$ cat src/rtl/sr_pulse_sequencer_if.sv
// Command/handshake and flip-flop drive bundle for sr_pulse_sequencer.
// master: command source and flip-flop side (supplies Q_FB).
// slave:  the sequencer.
interface sr_pulse_sequencer_if;
  logic REQ_VALID;
  logic SET_REQ;
  logic CLR_REQ;
  logic REQ_READY;
  logic Q_FB;
  logic S;
  logic R;
  logic BUSY;
  logic DONE;
  logic ERR;

  modport master (
    output REQ_VALID, SET_REQ, CLR_REQ, Q_FB,
    input  REQ_READY, S, R, BUSY, DONE, ERR
  );

  modport slave (
    input  REQ_VALID, SET_REQ, CLR_REQ, Q_FB,
    output REQ_READY, S, R, BUSY, DONE, ERR
  );
endinterface

$ cat src/rtl/sr_pulse_sequencer.sv
// sr_pulse_sequencer: turns set/clear commands into timed, mutually exclusive
// S/R pulses for an SR flip-flop, then checks Q feedback and reports DONE/ERR.
// Optional feature macro: SR_SEQ_CONFLICT_TOGGLE_EN
//   defined   -> {SET,CLR}={1,1} toggles (target = ~Q_FB at the accepting edge)
//   undefined -> {SET,CLR}={1,1} behaves as clear (reset wins)
module sr_pulse_sequencer #(
  parameter int unsigned PULSE_CYC = 2,
  parameter int unsigned GAP_CYC   = 1,
  parameter int unsigned CNT_W     = 4
) (
  input logic                 CLK,
  input logic                 RST,
  sr_pulse_sequencer_if.slave bus
);

  localparam logic [1:0] ST_IDLE  = 2'd0;
  localparam logic [1:0] ST_PULSE = 2'd1;
  localparam logic [1:0] ST_GAP   = 2'd2;
  localparam logic [1:0] ST_CHECK = 2'd3;

  localparam logic [CNT_W-1:0] PULSE_LAST = CNT_W'(PULSE_CYC - 1);
  localparam logic [CNT_W-1:0] GAP_LAST   = CNT_W'(GAP_CYC - 1);

  logic [1:0]       state_q, state_d;
  logic [CNT_W-1:0] cnt_q, cnt_d;
  logic             exp_q, exp_d;
  logic             s_q, s_d;
  logic             r_q, r_d;
  logic             ready_q, ready_d;
  logic             busy_q, busy_d;
  logic             done_q, done_d;
  logic             err_q, err_d;
  logic             target_c;

  // Target Q value for the command currently on the bus.
`ifdef SR_SEQ_CONFLICT_TOGGLE_EN
  assign target_c = (bus.SET_REQ && bus.CLR_REQ) ? ~bus.Q_FB : bus.SET_REQ;
`else
  assign target_c = bus.SET_REQ && !bus.CLR_REQ;
`endif

  // State register.
  always_ff @(posedge CLK or posedge RST) begin
    if (RST) begin
      state_q <= ST_IDLE;
    end else begin
      state_q <= state_d;
    end
  end

  // Next-state and next-output logic; outputs are derived from the next state.
  always_comb begin
    state_d = state_q;
    cnt_d   = cnt_q + CNT_W'(1);
    exp_d   = exp_q;
    s_d     = 1'b0;
    r_d     = 1'b0;
    done_d  = 1'b0;
    err_d   = 1'b0;
    case (state_q)
      ST_IDLE: begin
        cnt_d = '0;
        if (ready_q && bus.REQ_VALID && (bus.SET_REQ || bus.CLR_REQ)) begin
          state_d = ST_PULSE;
          exp_d   = target_c;
          s_d     = target_c;
          r_d     = !target_c;
        end
      end
      ST_PULSE: begin
        s_d = s_q;
        r_d = r_q;
        if (cnt_q == PULSE_LAST) begin
          state_d = ST_GAP;
          cnt_d   = '0;
          s_d     = 1'b0;
          r_d     = 1'b0;
        end
      end
      ST_GAP: begin
        if (cnt_q == GAP_LAST) begin
          state_d = ST_CHECK;
          done_d  = 1'b1;
          err_d   = (bus.Q_FB != exp_q);
        end
      end
      ST_CHECK: begin
        state_d = ST_IDLE;
        cnt_d   = '0;
      end
      default: begin
        state_d = ST_IDLE;
        cnt_d   = '0;
      end
    endcase
    ready_d = (state_d == ST_IDLE);
    busy_d  = (state_d != ST_IDLE);
  end

  // Registered datapath and outputs; reset clears everything immediately.
  always_ff @(posedge CLK or posedge RST) begin
    if (RST) begin
      cnt_q   <= '0;
      exp_q   <= 1'b0;
      s_q     <= 1'b0;
      r_q     <= 1'b0;
      ready_q <= 1'b0;
      busy_q  <= 1'b0;
      done_q  <= 1'b0;
      err_q   <= 1'b0;
    end else begin
      cnt_q   <= cnt_d;
      exp_q   <= exp_d;
      s_q     <= s_d;
      r_q     <= r_d;
      ready_q <= ready_d;
      busy_q  <= busy_d;
      done_q  <= done_d;
      err_q   <= err_d;
    end
  end

  assign bus.S         = s_q;
  assign bus.R         = r_q;
  assign bus.REQ_READY = ready_q;
  assign bus.BUSY      = busy_q;
  assign bus.DONE      = done_q;
  assign bus.ERR       = err_q;

endmodule

$ cat src/flat_wrapper.sv
// flat-port wrapper written by rule: the top's interface ports become plain ports
module sr_pulse_sequencer_flat 
#(
  parameter int unsigned PULSE_CYC = 2,
  parameter int unsigned GAP_CYC   = 1,
  parameter int unsigned CNT_W     = 4
)
  (CLK, RST, bus_REQ_VALID, bus_SET_REQ, bus_CLR_REQ, bus_Q_FB, bus_REQ_READY, bus_S, bus_R, bus_BUSY, bus_DONE, bus_ERR);
  sr_pulse_sequencer_if bus_i ();
  input logic CLK;
  input logic RST;
  input wire logic [$bits(bus_i.REQ_VALID)-1:0] bus_REQ_VALID;
  input wire logic [$bits(bus_i.SET_REQ)-1:0] bus_SET_REQ;
  input wire logic [$bits(bus_i.CLR_REQ)-1:0] bus_CLR_REQ;
  input wire logic [$bits(bus_i.Q_FB)-1:0] bus_Q_FB;
  output wire logic [$bits(bus_i.REQ_READY)-1:0] bus_REQ_READY;
  output wire logic [$bits(bus_i.S)-1:0] bus_S;
  output wire logic [$bits(bus_i.R)-1:0] bus_R;
  output wire logic [$bits(bus_i.BUSY)-1:0] bus_BUSY;
  output wire logic [$bits(bus_i.DONE)-1:0] bus_DONE;
  output wire logic [$bits(bus_i.ERR)-1:0] bus_ERR;
  assign bus_i.REQ_VALID = bus_REQ_VALID;
  assign bus_i.SET_REQ = bus_SET_REQ;
  assign bus_i.CLR_REQ = bus_CLR_REQ;
  assign bus_i.Q_FB = bus_Q_FB;
  assign bus_REQ_READY = bus_i.REQ_READY;
  assign bus_S = bus_i.S;
  assign bus_R = bus_i.R;
  assign bus_BUSY = bus_i.BUSY;
  assign bus_DONE = bus_i.DONE;
  assign bus_ERR = bus_i.ERR;
  sr_pulse_sequencer #(.PULSE_CYC(PULSE_CYC), .GAP_CYC(GAP_CYC), .CNT_W(CNT_W)) u_core (.CLK(CLK), .RST(RST), .bus(bus_i));
endmodule
$ cat config.mk
export PLATFORM = ihp-sg13g2
export DESIGN_NAME = sr_pulse_sequencer_flat
export DESIGN_NICKNAME = d
export VERILOG_FILES = /design/src/rtl/sr_pulse_sequencer_if.sv /design/src/rtl/sr_pulse_sequencer.sv /design/src/flat_wrapper.sv
export SDC_FILE = /design/constraint.sdc
export NUM_CORES = 1
export LEC_CHECK = 0
export BUFFER_PORTS_ARGS = -buffer_cell sg13g2_buf_2
export CORE_AREA = 20 20 83 86
export CTS_CLUSTER_DIAMETER = 80
export DETAILED_ROUTE_END_ITERATION = 8
export DIE_AREA = 0 0 103 106
export PLACE_DENSITY = 0.57
export SYNTH_ARGS = -nofsm -noshare
export SYNTH_HDL_FRONTEND = slang
export SYNTH_SLANG_ARGS = --single-unit
export TNS_END_PERCENT = 1
$ cat constraint.sdc
create_clock -name CLK -period 0.8 [get_ports CLK]
set_clock_uncertainty 0.15 [all_clocks]
set_input_delay 0.16 -clock CLK [delete_from_list [all_inputs] [get_ports CLK]]
set_output_delay 0.16 -clock CLK [all_outputs]
set_load 0.02 [all_outputs]
; ---- Word-level counts from Yosys, hierarchy flattened
; Index checks and enable logic that the tools add are counted.
[totals]
regBits = 13
input_bits = 6
output_inout_bits = 6
wordCells = 43
[op_classes]
addsub = 1
n_eq_ne = 6
muxes = 15
n_reduce_logical = 12
[ops]
columns = cell, count
row1 = one-hot mux 2 bit (4 select lines), 1
row2 = one-hot mux 4 bit (2 select lines), 1
row3 = 2-to-1 mux 1 bit, 7
row4 = 2-to-1 mux 2 bit, 3
row5 = "adder 4 x 1 -> 4 bit, second input constant", 1
row6 = "equality test 2 bit, second input constant", 2
row7 = "equality test 4 x 1 -> 1 bit, second input constant", 1
row8 = zero test 2 bit, 2
row9 = zero test 4 bit, 1
row10 = 2-to-1 mux 4 bit, 1
row11 = one-hot mux 1 bit (2 select lines), 2
row12 = logical AND 1 bit, 3
row13 = "equality test 2 x 1 -> 1 bit, second input constant", 1
row14 = zero test 1 bit, 2
row15 = "inequality test 2 x 1 -> 1 bit, second input constant", 1
row16 = AND reduction 2 bit, 1
row17 = nonzero test 2 bit, 1
row18 = OR reduction 2 bit, 1
row19 = logical OR 1 bit, 1
row20 = inequality test 1 bit, 1

; ---- Logic depth before layout (Yosys ltp)
; Gate-level depths: netlist (run 1).
[logic_depth]
ltp_word = 5
mapped_depth = 3
depth_no_buf = 3

; ---- Worst setup path before layout (run 1)
; OpenSTA, ideal clock, no wires.
[synth_path]
path_type = register to register
start = register u_core.ready_q, in the netlist u_core.bus.REQ_READY
end = register u_core.ready_q, in the netlist u_core.bus.REQ_READY
setup_time_ns = 0.117
arrival_ns = 0.570
t_required_ns = 0.533
slack_ns = -0.037
path_stages_with_launch = 4
path_buffers = 0
period_less_slack_ns = 0.837
cell_sequence = dfrbpq_1 > and2_1 > nand3_1 > and2_1
[synth_via]
elab_chain_len = 5
[synth_rtl]
columns = element, line_no
row1 = start: declaration, sr_pulse_sequencer.sv:29  ; logic ready_q, ready_d;
row2 = start signal: assignment, sr_pulse_sequencer.sv:116  ; ready_q <= ready_d;
row3 = logical AND 1 bit (2 in series), sr_pulse_sequencer.sv:63  ; if (ready_q && bus.REQ_VALID && (bus.SET_REQ || bus.CLR_REQ)) begin
row4 = 2-to-1 mux 2 bit, sr_pulse_sequencer.sv:63
row5 = one-hot mux 2 bit (4 select lines), sr_pulse_sequencer.sv:60  ; case (state_q)
row6 = zero test 2 bit, sr_pulse_sequencer.sv:96  ; ready_d = (state_d == ST_IDLE);
row7 = named net u_core.ready_d, sr_pulse_sequencer.sv:29
; The timed path passes the listed nets, and every way through them passes these cells.
; A chain may end at the register's enable or synchronous reset.

; ---- Worst setup path in the final report (run 1)
[layout_path]
start = register u_core.state_q[0]
end = register u_core.ready_q, in the netlist u_core.bus.REQ_READY
[layout_via]
elab_chain_len = 3
elab_cells_between_ends = 9
cone_classes = eq/ne: 3 / mux: 4 / reduce/logical: 2
[layout_rtl]
columns = element, line_no
row1 = start: declaration, sr_pulse_sequencer.sv:24  ; logic [1:0] state_q, state_d;
row2 = start signal: assignment, sr_pulse_sequencer.sv:47  ; state_q <= state_d;
row3 = "equality test 2 bit, or another cell as far along", sr_pulse_sequencer.sv:60
row4 = one-hot mux 2 bit (4 select lines) *, sr_pulse_sequencer.sv:60
row5 = zero test 2 bit *, sr_pulse_sequencer.sv:96
row6 = named net u_core.ready_d, sr_pulse_sequencer.sv:29
; Mark *: on every way through the listed nets, which the timed path passes. The rest lies on a longest branch.

==> results of run 1 <==
[final cells by class]
cell class | instances | area [um2] | share of cell area (%)
Clock buffer | 3 | 27.22 | 2.016
Clock inverter | 1 | 5.443 | 0.4032
Inverter | 6 | 32.66 | 2.419
Multi-Input combinational cell | 37 | 373.8 | 27.69
Sequential cell | 13 | 645.9 | 47.85
Timing Repair Buffer | 29 | 264.9 | 19.62
[power by group]
group	internal, uW	switching [uW]	total, uW
registers	1200	84.4	1280
clock network	79.1	129	209
logic	366	348	714
total	1640	562	2200
[stage by stage]
stage / setup TNS [ps] / util (%) / area (um2)
6_report: -447.1 / 35.77 / 1350
5_1_grt: -1182 / 35.77 / 1350
4_1_cts: -421.0 / 35.00 / 1321
3_5_place_dp: -747.8 / 32.64 / 1232
3_3_place_gp: -808.8 / 32.64 / 1232
2_1_floorplan: -8.647 / - / 1027
[synthesized netlist by cell type]
cell type  number
a21o_1          1
a221oi_1        1
a22oi_1         1
and2_1          4
dfrbpq_1       13
inv_1           6
nand2_1         2
nand2b_1        1
nand2b_2        1
nand3_1         6
nand4_1         1
nor2_1          8
nor2_2          1
nor2b_1         2
o21ai_1         3
or2_1           2
xnor2_1         1
xor2_1          2
[worst min-delay path by stage]
| stage | cells after the start | end | startpoint | slack (ps) |
|---|---|---|---|---|
| 2_1_floorplan | 1 | u_core.exp_q | bus_CLR_REQ | 90 |
| 3_3_place_gp | 2 | u_core.exp_q | u_core.exp_q | 140 |
| 3_5_place_dp | 2 | u_core.exp_q | u_core.exp_q | 140 |
| 4_1_cts | 3 | u_core.bus.ERR | bus_Q_FB | 20 |
| 5_1_grt | 3 | u_core.bus.ERR | bus_Q_FB | 20 |
| 6_report | 3 | u_core.exp_q | bus_SET_REQ | 20 |
[flip-flops by register name (all words and copies together) (netlist names)]
register and count:
u_core.bus.BUSY 1, u_core.bus.DONE 1, u_core.bus.S 1, u_core.bus.ERR 1, u_core.bus.R 1, u_core.exp_q 1, u_core.state_q 2, u_core.bus.REQ_READY 1
u_core.cnt_q 4
[cell families (layout without fill, tap and decap cells)]
group / after synthesis / in the layout / share of synthesized area (%)
buf+inv: 6 / 39 / 3.192
xor+xnor: 3 / 3 / 4.255
flops: 13 / 13 / 62.24
compound gates: 6 / 6 / 6.380
simple gates: 28 / 28 / 23.94
[per-layer routing]
layer / vias to the layer above / track usage [%]
Metal4: 0 / 0
Metal5: - / 0
Metal2: 196 / 6.299
Metal1: 259 / -
Metal3: 2 / 3.687
[worst max-delay path, stage by stage (launching register included)]
cell      delay (ps)
dfrbpq_2         210
buf_1             70
nor2_2           100
nand3_1          140
and2_1           110
[repair_timing]
item                                    4_1_cts  5_1_grt
setup buffers                                 2        2
hold buffers                                  0        0
endpoints found under the setup margin       15       16
pin swaps                                     6        4
gates resized for setup                      11        1
==> impl_metrics.json, run 1 <==
{
  "fmax_mhz": 1145,
  "firstDrtPassIters": 2,
  "ir_drop_v": 0.005074,
  "wl_mm": 1.713,
  "seq_area_frac_synth_pct": 62.24,
  "netlist_area_mm2": 0.001023,
  "cts_buffers": 3,
  "post_drt_via_cell_ratio": 5.135,
  "cts_sinks": 13,
  "total_power_uw": 2205,
  "areaGrowthSynthToFinish_pct": 31.91,
  "grt_first_pass_wirelength_mm": 2.764,
  "cp_max_fo": 5,
  "start_util_pct": 27.12,
  "reg2regPathDepth": 4,
  "grt_pass1_vias": 466,
  "syn_nets": 62,
  "outcome": "complete, but fails checks",
  "drv_cap": 0,
  "syn_inst": 56,
  "grt_max_degree": 8,
  "worst_slack_ps": -73.13,
  "drc": 0,
  "clk_path_buf_depth": 2,
  "ys_ff_latch": 13,
  "drtIter0Drc": 32,
  "pre_cts_ws_ps": -117.7,
  "power.density_mw_per_mm2": 1633,
  "gp_congestion": 0.4624,
  "top_layer_used": "Metal4",
  "synth_top_cell_area_share_pct": 62.24,
  "violations": "setup timing",
  "fillers": 256,
  "synth_area_per_cell_um2": 18.27,
  "rows": 16,
  "timing.final.max_slew_violations": 0,
  "layoutNonFillerInstCount": 89,
  "clock_latency_ps": 170,
  "ioPinCount": 12,
  "wl_per_cell_um": 19.25,
  "power_leakage_uw": 0.1552,
  "critPathLaunch": "u_core.state_q[0]",
  "path_clk_slew_ps": 70,
  "worst_setup_path_end_kind": "flop",
  "grt_usage_pct": 2.399,
  "crit_path_end": "u_core.bus.REQ_READY",
  "place_hpwl_mm": 1.348,
  "r2r_slack_ps": -70,
  "vias": 457,
  "final_cell_mix": "buf_2, buf_1, dfrbpq_1",
  "period_minus_slack_ps": 873.1,
  "synth_area_leader_cell": "dfrbpq_1",
  "holdWs_ps": 19.16,
  "n_tap_cell": 0,
  "die_area_mm2": 0.01092,
  "grt_antenna_before_repair": 0,
  "worstPathArrival_ps": 800,
  "grt.overflow.total": 0,
  "yosysUniqueCellTypes": 18,
  "wl_metal3_um": 699,
  "synthTopCellsByArea": "dfrbpq_1, nor2_1, nand3_1",
  "clockRootBuffer": "buf_2",
  "maxSlewHeadroom_pct": 93.44,
  "setup_viol": 11,
  "worstReg2RegEnd": "u_core.bus.REQ_READY",
  "yosysWarnings": 1,
  "dp.cells": 81,
  "metal2_length_um": 998,
  "ant_nets": 0,
  "portBuffers": 11,
  "critPathKind": "reg2reg",
  "die_w_um": 103,
  "h-tree-depth": 1,
  "die_y_um": 106,
  "antenna_cells": 0,
  "drive_above_1_share_pct": 33.71,
  "final_nets": 96,
  "core_mm2": 0.003774,
  "cp-start-kind": "flop",
  "crit_required_ps": 720,
  "hold_class": "in2reg",
  "hold_violations": 0,
  "worst_slew_pin_slew_ps": 164.5,
  "wl_metal4_um": 15,
  "r2r-start": "u_core.state_q[0]",
  "fin_crit_sh_pct": 109.1,
  "tritoncts": "built",
  "rsz0062_at_grt": "true",
  "drv_fanout": 0
}
No activity file was read; power rests on OpenSTA's default activity.
==> run 2: changes to the inputs <==
ABC_AREA = 1   (was not set)
PLACE_DENSITY = 0.58   (was 0.57)
==> impl_metrics.json, run 2 <==
{
  "outcome": "complete, but fails checks",
  "violations": "setup timing",
  "antenna_cells": 0,
  "grt_pass1_vias": 454,
  "drc": 0,
  "synth_ff_type": "dfrbpq_1",
  "netlist_area_mm2": 0.001052,
  "p_int_uw": 1494,
  "firstDrtPassIters": 3,
  "largest_register_ffs": 4,
  "synth_xor_area_share_pct": 2.759,
  "synth_compound_area_share_pct": 1.724,
  "hold_depth": 3,
  "n_tap_cell": 0,
  "final_nets": 95,
  "swShare_pct": 26.48,
  "drv_cap": 0,
  "power_leakage_uw": 0.1576,
  "metal2_length_mm": 1.030,
  "grt_antenna_before_repair": 0,
  "worstPathArrival_ps": 740,
  "wl_metal3_um": 655,
  "synthMuxAreaShare_pct": 0,
  "hold_class": "in2reg",
  "layoutNonFillerInstCount": 88,
  "seq_power_share_pct": 60.8,
  "power_frac_comb_pct": 28.6,
  "total_power_uw": 2033,
  "ys_top_cells_by_count": "dfrbpq_1, nand2_1, nor2_1, inv_1, nand3_1",
  "grt_max_degree": 9,
  "critPathKind": "reg2reg",
  "final_cell_mix": "buf_2, buf_1, dfrbpq_1",
  "fillers": 248,
  "synthSimpleGateAreaFrac_pct": 30.69,
  "r2r-start": "u_core.state_q[1]",
  "die_y_um": 106,
  "place_hpwl_mm": 1.373,
  "worstReg2RegEnd": "u_core.cnt_q[1]",
  "vias": 437,
  "maxSlewHeadroom_pct": 94.31,
  "p_clk_share_pct": 10.6,
  "setup_viol": 10,
  "die_area_mm2": 0.01092,
  "fin_crit_sh_pct": 104.3,
  "post_drt_via_cell_ratio": 4.966,
  "die_w_um": 103,
  "cp-start-kind": "flop",
  "rsz0062_at_grt": "true",
  "core_mm2": 0.003774,
  "grt.overflow.total": 0,
  "synth_area_per_cell_um2": 17.84,
  "drive_above_1_share_pct": 44.32,
  "worst_slack_ps": -34.27,
  "clock_latency_ps": 180,
  "clk_path_buf_depth": 2,
  "drv_fanout": 0,
  "holdWs_ps": 15.81,
  "worst_setup_path_end_kind": "flop",
  "timing.final.max_slew_violations": 0,
  "drtIter0Drc": 34,
  "ioPinCount": 12,
  "mostFrequentLayoutCell": "buf_2",
  "p_sw_uw": 538.3,
  "fmax_mhz": 1199,
  "synth_top_cell_area_share_pct": 60.52,
  "cp_max_fo": 3,
  "syn_nets": 65,
  "tritoncts": "built",
  "hold_start": "bus_SET_REQ",
  "grt_usage_pct": 2.466,
  "synthTopCellsByArea": "dfrbpq_1, nand2_1, nor2_1",
  "gp_congestion": 0.4974,
  "r2r_slack_ps": -30,
  "ant_nets": 0,
  "grt_first_pass_wirelength_mm": 2.757,
  "portBuffers": 11,
  "top_register": "u_core.cnt_q",
  "h-tree-depth": 1,
  "yosysUniqueCellTypes": 17,
  "syn_inst": 59,
  "yosysMostFrequentCell": "dfrbpq_1",
  "yosysWarnings": 1,
  "reg_top3": "u_core.cnt_q: 4 flops, u_core.state_q: 2 flops",
  "reg2regPathDepth": 3,
  "ir_drop_v": 0.003901,
  "synth_comb_area_leader": "simple AND/OR/NAND/NOR gates",
  "period_minus_slack_ps": 834.3,
  "dp.cells": 83,
  "worst_slew_pin_slew_ps": 142.6,
  "wl_per_cell_um": 19.48,
  "fin_area_mm2": 0.001348,
  "hold_violations": 0,
  "clockRootBuffer": "buf_2",
  "wl_mm": 1.714,
  "postPlaceCellArea_mm2": 0.001281,
  "seq_area_frac_synth_pct": 60.52,
  "start_util_pct": 27.88,
  "areaGrowthSynthToFinish_pct": 28.10,
  "cts_sinks": 13,
  "path_clk_slew_ps": 70,
  "power.density_mw_per_mm2": 1508,
  "hold_end": "u_core.exp_q",
  "cts_buffers": 3,
  "ys_ff_latch": 13,
  "crit_required_ps": 710,
  "setup_tns_ps": -95.61,
  "synth_area_leader_cell": "dfrbpq_1",
  "wl_metal4_um": 28,
  "rows": 16
}
==> run 2: changes by cell type in the layout (fill, tap and decap cells not counted), sizes merged, moves of 2 or more <==
cell / change
a21oi: +2
or2: -2
o21ai: -3
nor3: +4
buf: -4
nand2: +9
and2: -4
==> run 2: worst max path at each step <==
stage | startpoint | endpoint | slack, ps | depth (start not counted)
after global routing | u_core.state_q[1] | u_core.cnt_q[1] | -70 | 3
after detailed placement | u_core.state_q[1] | u_core.cnt_q[1] | -30 | 3
final | u_core.state_q[1] | u_core.cnt_q[1] | -30 | 3
after global placement | u_core.state_q[1] | u_core.cnt_q[1] | -30 | 3
after floorplan | u_core.cnt_q[0] | u_core.cnt_q[3] | 7 | 5
after CTS | u_core.state_q[1] | u_core.cnt_q[1] | -30 | 3
==> run 2: cell families (layout without fill, tap and decap cells) <==
family	after synthesis	count (layout)
buf+inv	7	36
flops	13	13
simple gates	35	35
xor+xnor	2	2
compound gates	2	2
==> run 2: power by group through the flow <==
| stage | Combinational, uW | Clock [uW] | Sequential, uW |
|---|---|---|---|
| after CTS | 572 | 225 | 1230 |
| final | 582 | 215 | 1240 |
| after floorplan | 291 | 0 | 1290 |
| after global routing | 649 | 245 | 1240 |
| after global placement | 565 | 0 | 1240 |
| after detailed placement | 567 | 0 | 1240 |
==> run 2: through the flow <==
| stage | util [%] | setup slack [ps] |
|---|---|---|
| 2_1_floorplan | - | 6.863 |
| 3_3_place_gp | 33.94 | -34.11 |
| 3_5_place_dp | 33.94 | -33.14 |
| 4_1_cts | 34.95 | -34.20 |
| 5_1_grt | 35.72 | -72.96 |
| 6_report | 35.72 | -34.27 |
==> run 2: repair_timing <==
action                                  4_1_cts  5_1_grt
setup buffers                                 0        1
endpoints found under the setup margin       13       18
resized for setup                             3        8
pin swaps                                     2        5
hold buffers                                  0        0
==> run 2: layout make-up <==
| class | instances | area, um2 | area share [%] |
|---|---|---|---|
| clock buffers | 3 | 27.22 | 2.019 |
| clock inverters | 1 | 5.443 | 0.4038 |
| inverters | 7 | 47.17 | 3.499 |
| multi-input cells | 39 | 388.3 | 28.80 |
| flip-flops and latches | 13 | 645.9 | 47.91 |
| repair buffers | 25 | 234.1 | 17.36 |
==> run 2: per-layer routing <==
metal | GRT usage (%) | part of all wire, % | up-vias
Metal2 | 7.218 | 60 | 176
Metal3 | 3.259 | 38 | 6
Metal4 | 0 | 1.6 | 0
Metal5 | 0 | 0 | -
Metal1 | - | - | 255
==> run 2: critical path: stages (launching register included) <==
cell and delay [ps]:
dfrbpq_2 230, xor2_1 170, nand3_1 110, nor2b_1 70
==> run 3: changes to the inputs <==
CTS_CLUSTER_SIZE = 4   (was not set)
PLACE_DENSITY = 0.56   (was 0.58)
clock period = 1 ns   (was 0.8 ns; I/O delays follow)
==> impl_metrics.json, run 3 (synthesis gave the netlist of run 2 again) <==
{
  "worst_slew_pin_slew_ps": 166.7,
  "worstPathArrival_ps": 770,
  "fin_crit_sh_pct": 87.57,
  "wl_per_cell_um": 19.56,
  "grt_pass1_vias": 424,
  "vias": 383,
  "clk_path_buf_depth": 2,
  "die_y_um": 106,
  "slowest_stage": "dfrbpq_1",
  "grt_antenna_before_repair": 0,
  "drive_above_1_share_pct": 33.33,
  "ioPinCount": 12,
  "holdBufCountCts": 0,
  "final_util_pct": 31.78,
  "tritoncts": "built",
  "ir_drop_v": 0.005299,
  "power.density_mw_per_mm2": 1269,
  "antenna_cells": 0,
  "post-cts-setup-buffers": 0,
  "drtIter0Drc": 32,
  "top_register": "u_core.cnt_q",
  "slowest_delay_ps": 240,
  "post_drt_via_cell_ratio": 5.107,
  "setup_viol": 0,
  "crit_family": "flip-flops",
  "wl_mm": 1.467,
  "crit_required_ps": 890,
  "period_minus_slack_ps": 875.7,
  "rows": 16,
  "grt_usage_pct": 2.254,
  "critPathKind": "reg2reg",
  "rsz0062_at_grt": "false",
  "final_cell_mix": "buf_2, dfrbpq_1, nand2_1",
  "grt.overflow.total": 0,
  "reg_top3": "u_core.cnt_q: 4 flops, u_core.state_q: 2 flops",
  "grt_max_degree": 9,
  "n_tap_cell": 0,
  "worst-path-buf-inv": 1,
  "drc": 0,
  "die_w_um": 103,
  "die_area_mm2": 0.01092,
  "cts_buffers": 3,
  "cp-start-kind": "flop",
  "core_mm2": 0.003774,
  "clockRootBuffer": "buf_2",
  "largest_register_ffs": 4,
  "cp_max_fo": 4,
  "worst_setup_path_end_kind": "flop",
  "setup_tns_ps": 0,
  "portBuffers": 11,
  "maxSlewHeadroom_pct": 93.35,
  "path_cells": "xor2_1, inv_2, nor3_2",
  "gp_congestion": 0.4945,
  "final_nets": 82,
  "clock_latency_ps": 160,
  "path_clk_slew_ps": 70,
  "drv_cap": 0,
  "ant_nets": 0,
  "hold_violations": 0,
  "cts_sinks": 13,
  "ctsResizeCount": 0,
  "h-tree-depth": 1,
  "grt_first_pass_wirelength_mm": 2.584,
  "drv_fanout": 0,
  "outcome": "completed",
  "power_leakage_uw": 0.1652,
  "timing.final.max_slew_violations": 0,
  "start_util_pct": 27.88,
  "hold_class": "in2reg",
  "areaGrowthSynthToFinish_pct": 13.97,
  "fmax_mhz": 1142,
  "place_hpwl_mm": 1.246,
  "mostFrequentLayoutCell": "buf_2",
  "firstDrtPassIters": 3
}
run 3: cell count changes in the layout (fill, tap and decap cells not counted), sizes merged:
cell and delta:
buf -13
run 3: per-layer routing:
| metal | track usage (%) | wire length [um] | vias up |
|---|---|---|---|
| Metal1 | - | - | 227 |
| Metal2 | 5.839 | 804 | 156 |
| Metal3 | 3.522 | 662 | 0 |
| Metal4 | 0 | 0 | 0 |
| Metal5 | 0 | 0 | - |
run 3: layout make-up:
| cell class | instances | area, um2 |
|---|---|---|
| Fill cell | 249 | 2575 |
| Timing Repair Buffer | 12 | 114.3 |
| Inverter | 7 | 45.36 |
| Clock inverter | 1 | 5.443 |
| Multi-Input combinational cell | 39 | 370.1 |
| Sequential cell | 13 | 636.9 |
| Clock buffer | 3 | 27.22 |
run 3: where the power goes:
group	total (uW)	internal, uW	switching, uW
clock	155	63.0	91.9
sequential	980	919	61.1
combinational	386	151	235
run 3: tightest hold or removal path, cell delays in order:
cell and delay (ps):
buf_2 60, nand3b_1 50, nand2_1 40
run 3: path summary, 6_finish.rpt:
| kind | start | to | slack (ps) | depth (start not counted) |
|---|---|---|---|---|
| max in group asynchronous | RST | u_core.bus.ERR | 340 | 3 |
| min reg2reg | u_core.bus.R | u_core.bus.R | 150 | 2 |
| min in group asynchronous | RST | u_core.cnt_q[3] | 190 | 2 |
| max | u_core.state_q[1] | u_core.cnt_q[3] | 120 | 3 |
| min | bus_SET_REQ | u_core.exp_q | 70 | 3 |
| max reg2reg | u_core.state_q[1] | u_core.cnt_q[3] | 120 | 3 |
run 3: stage by stage:
stage                     worst slack (ps)  hold WS [ps]  total power [uW]  instance area, um2  instances
final                                124.3         69.33              1522                1199         75
after global routing                 33.61         57.06              1624                1199         75
after CTS                            115.8         63.07              1540                1199         75
after detailed placement             135.2         137.5              1393                1167         71
after global placement               122.6         135.7              1386                1167         71
after floorplan                      192.3         129.1              1262                1052         59
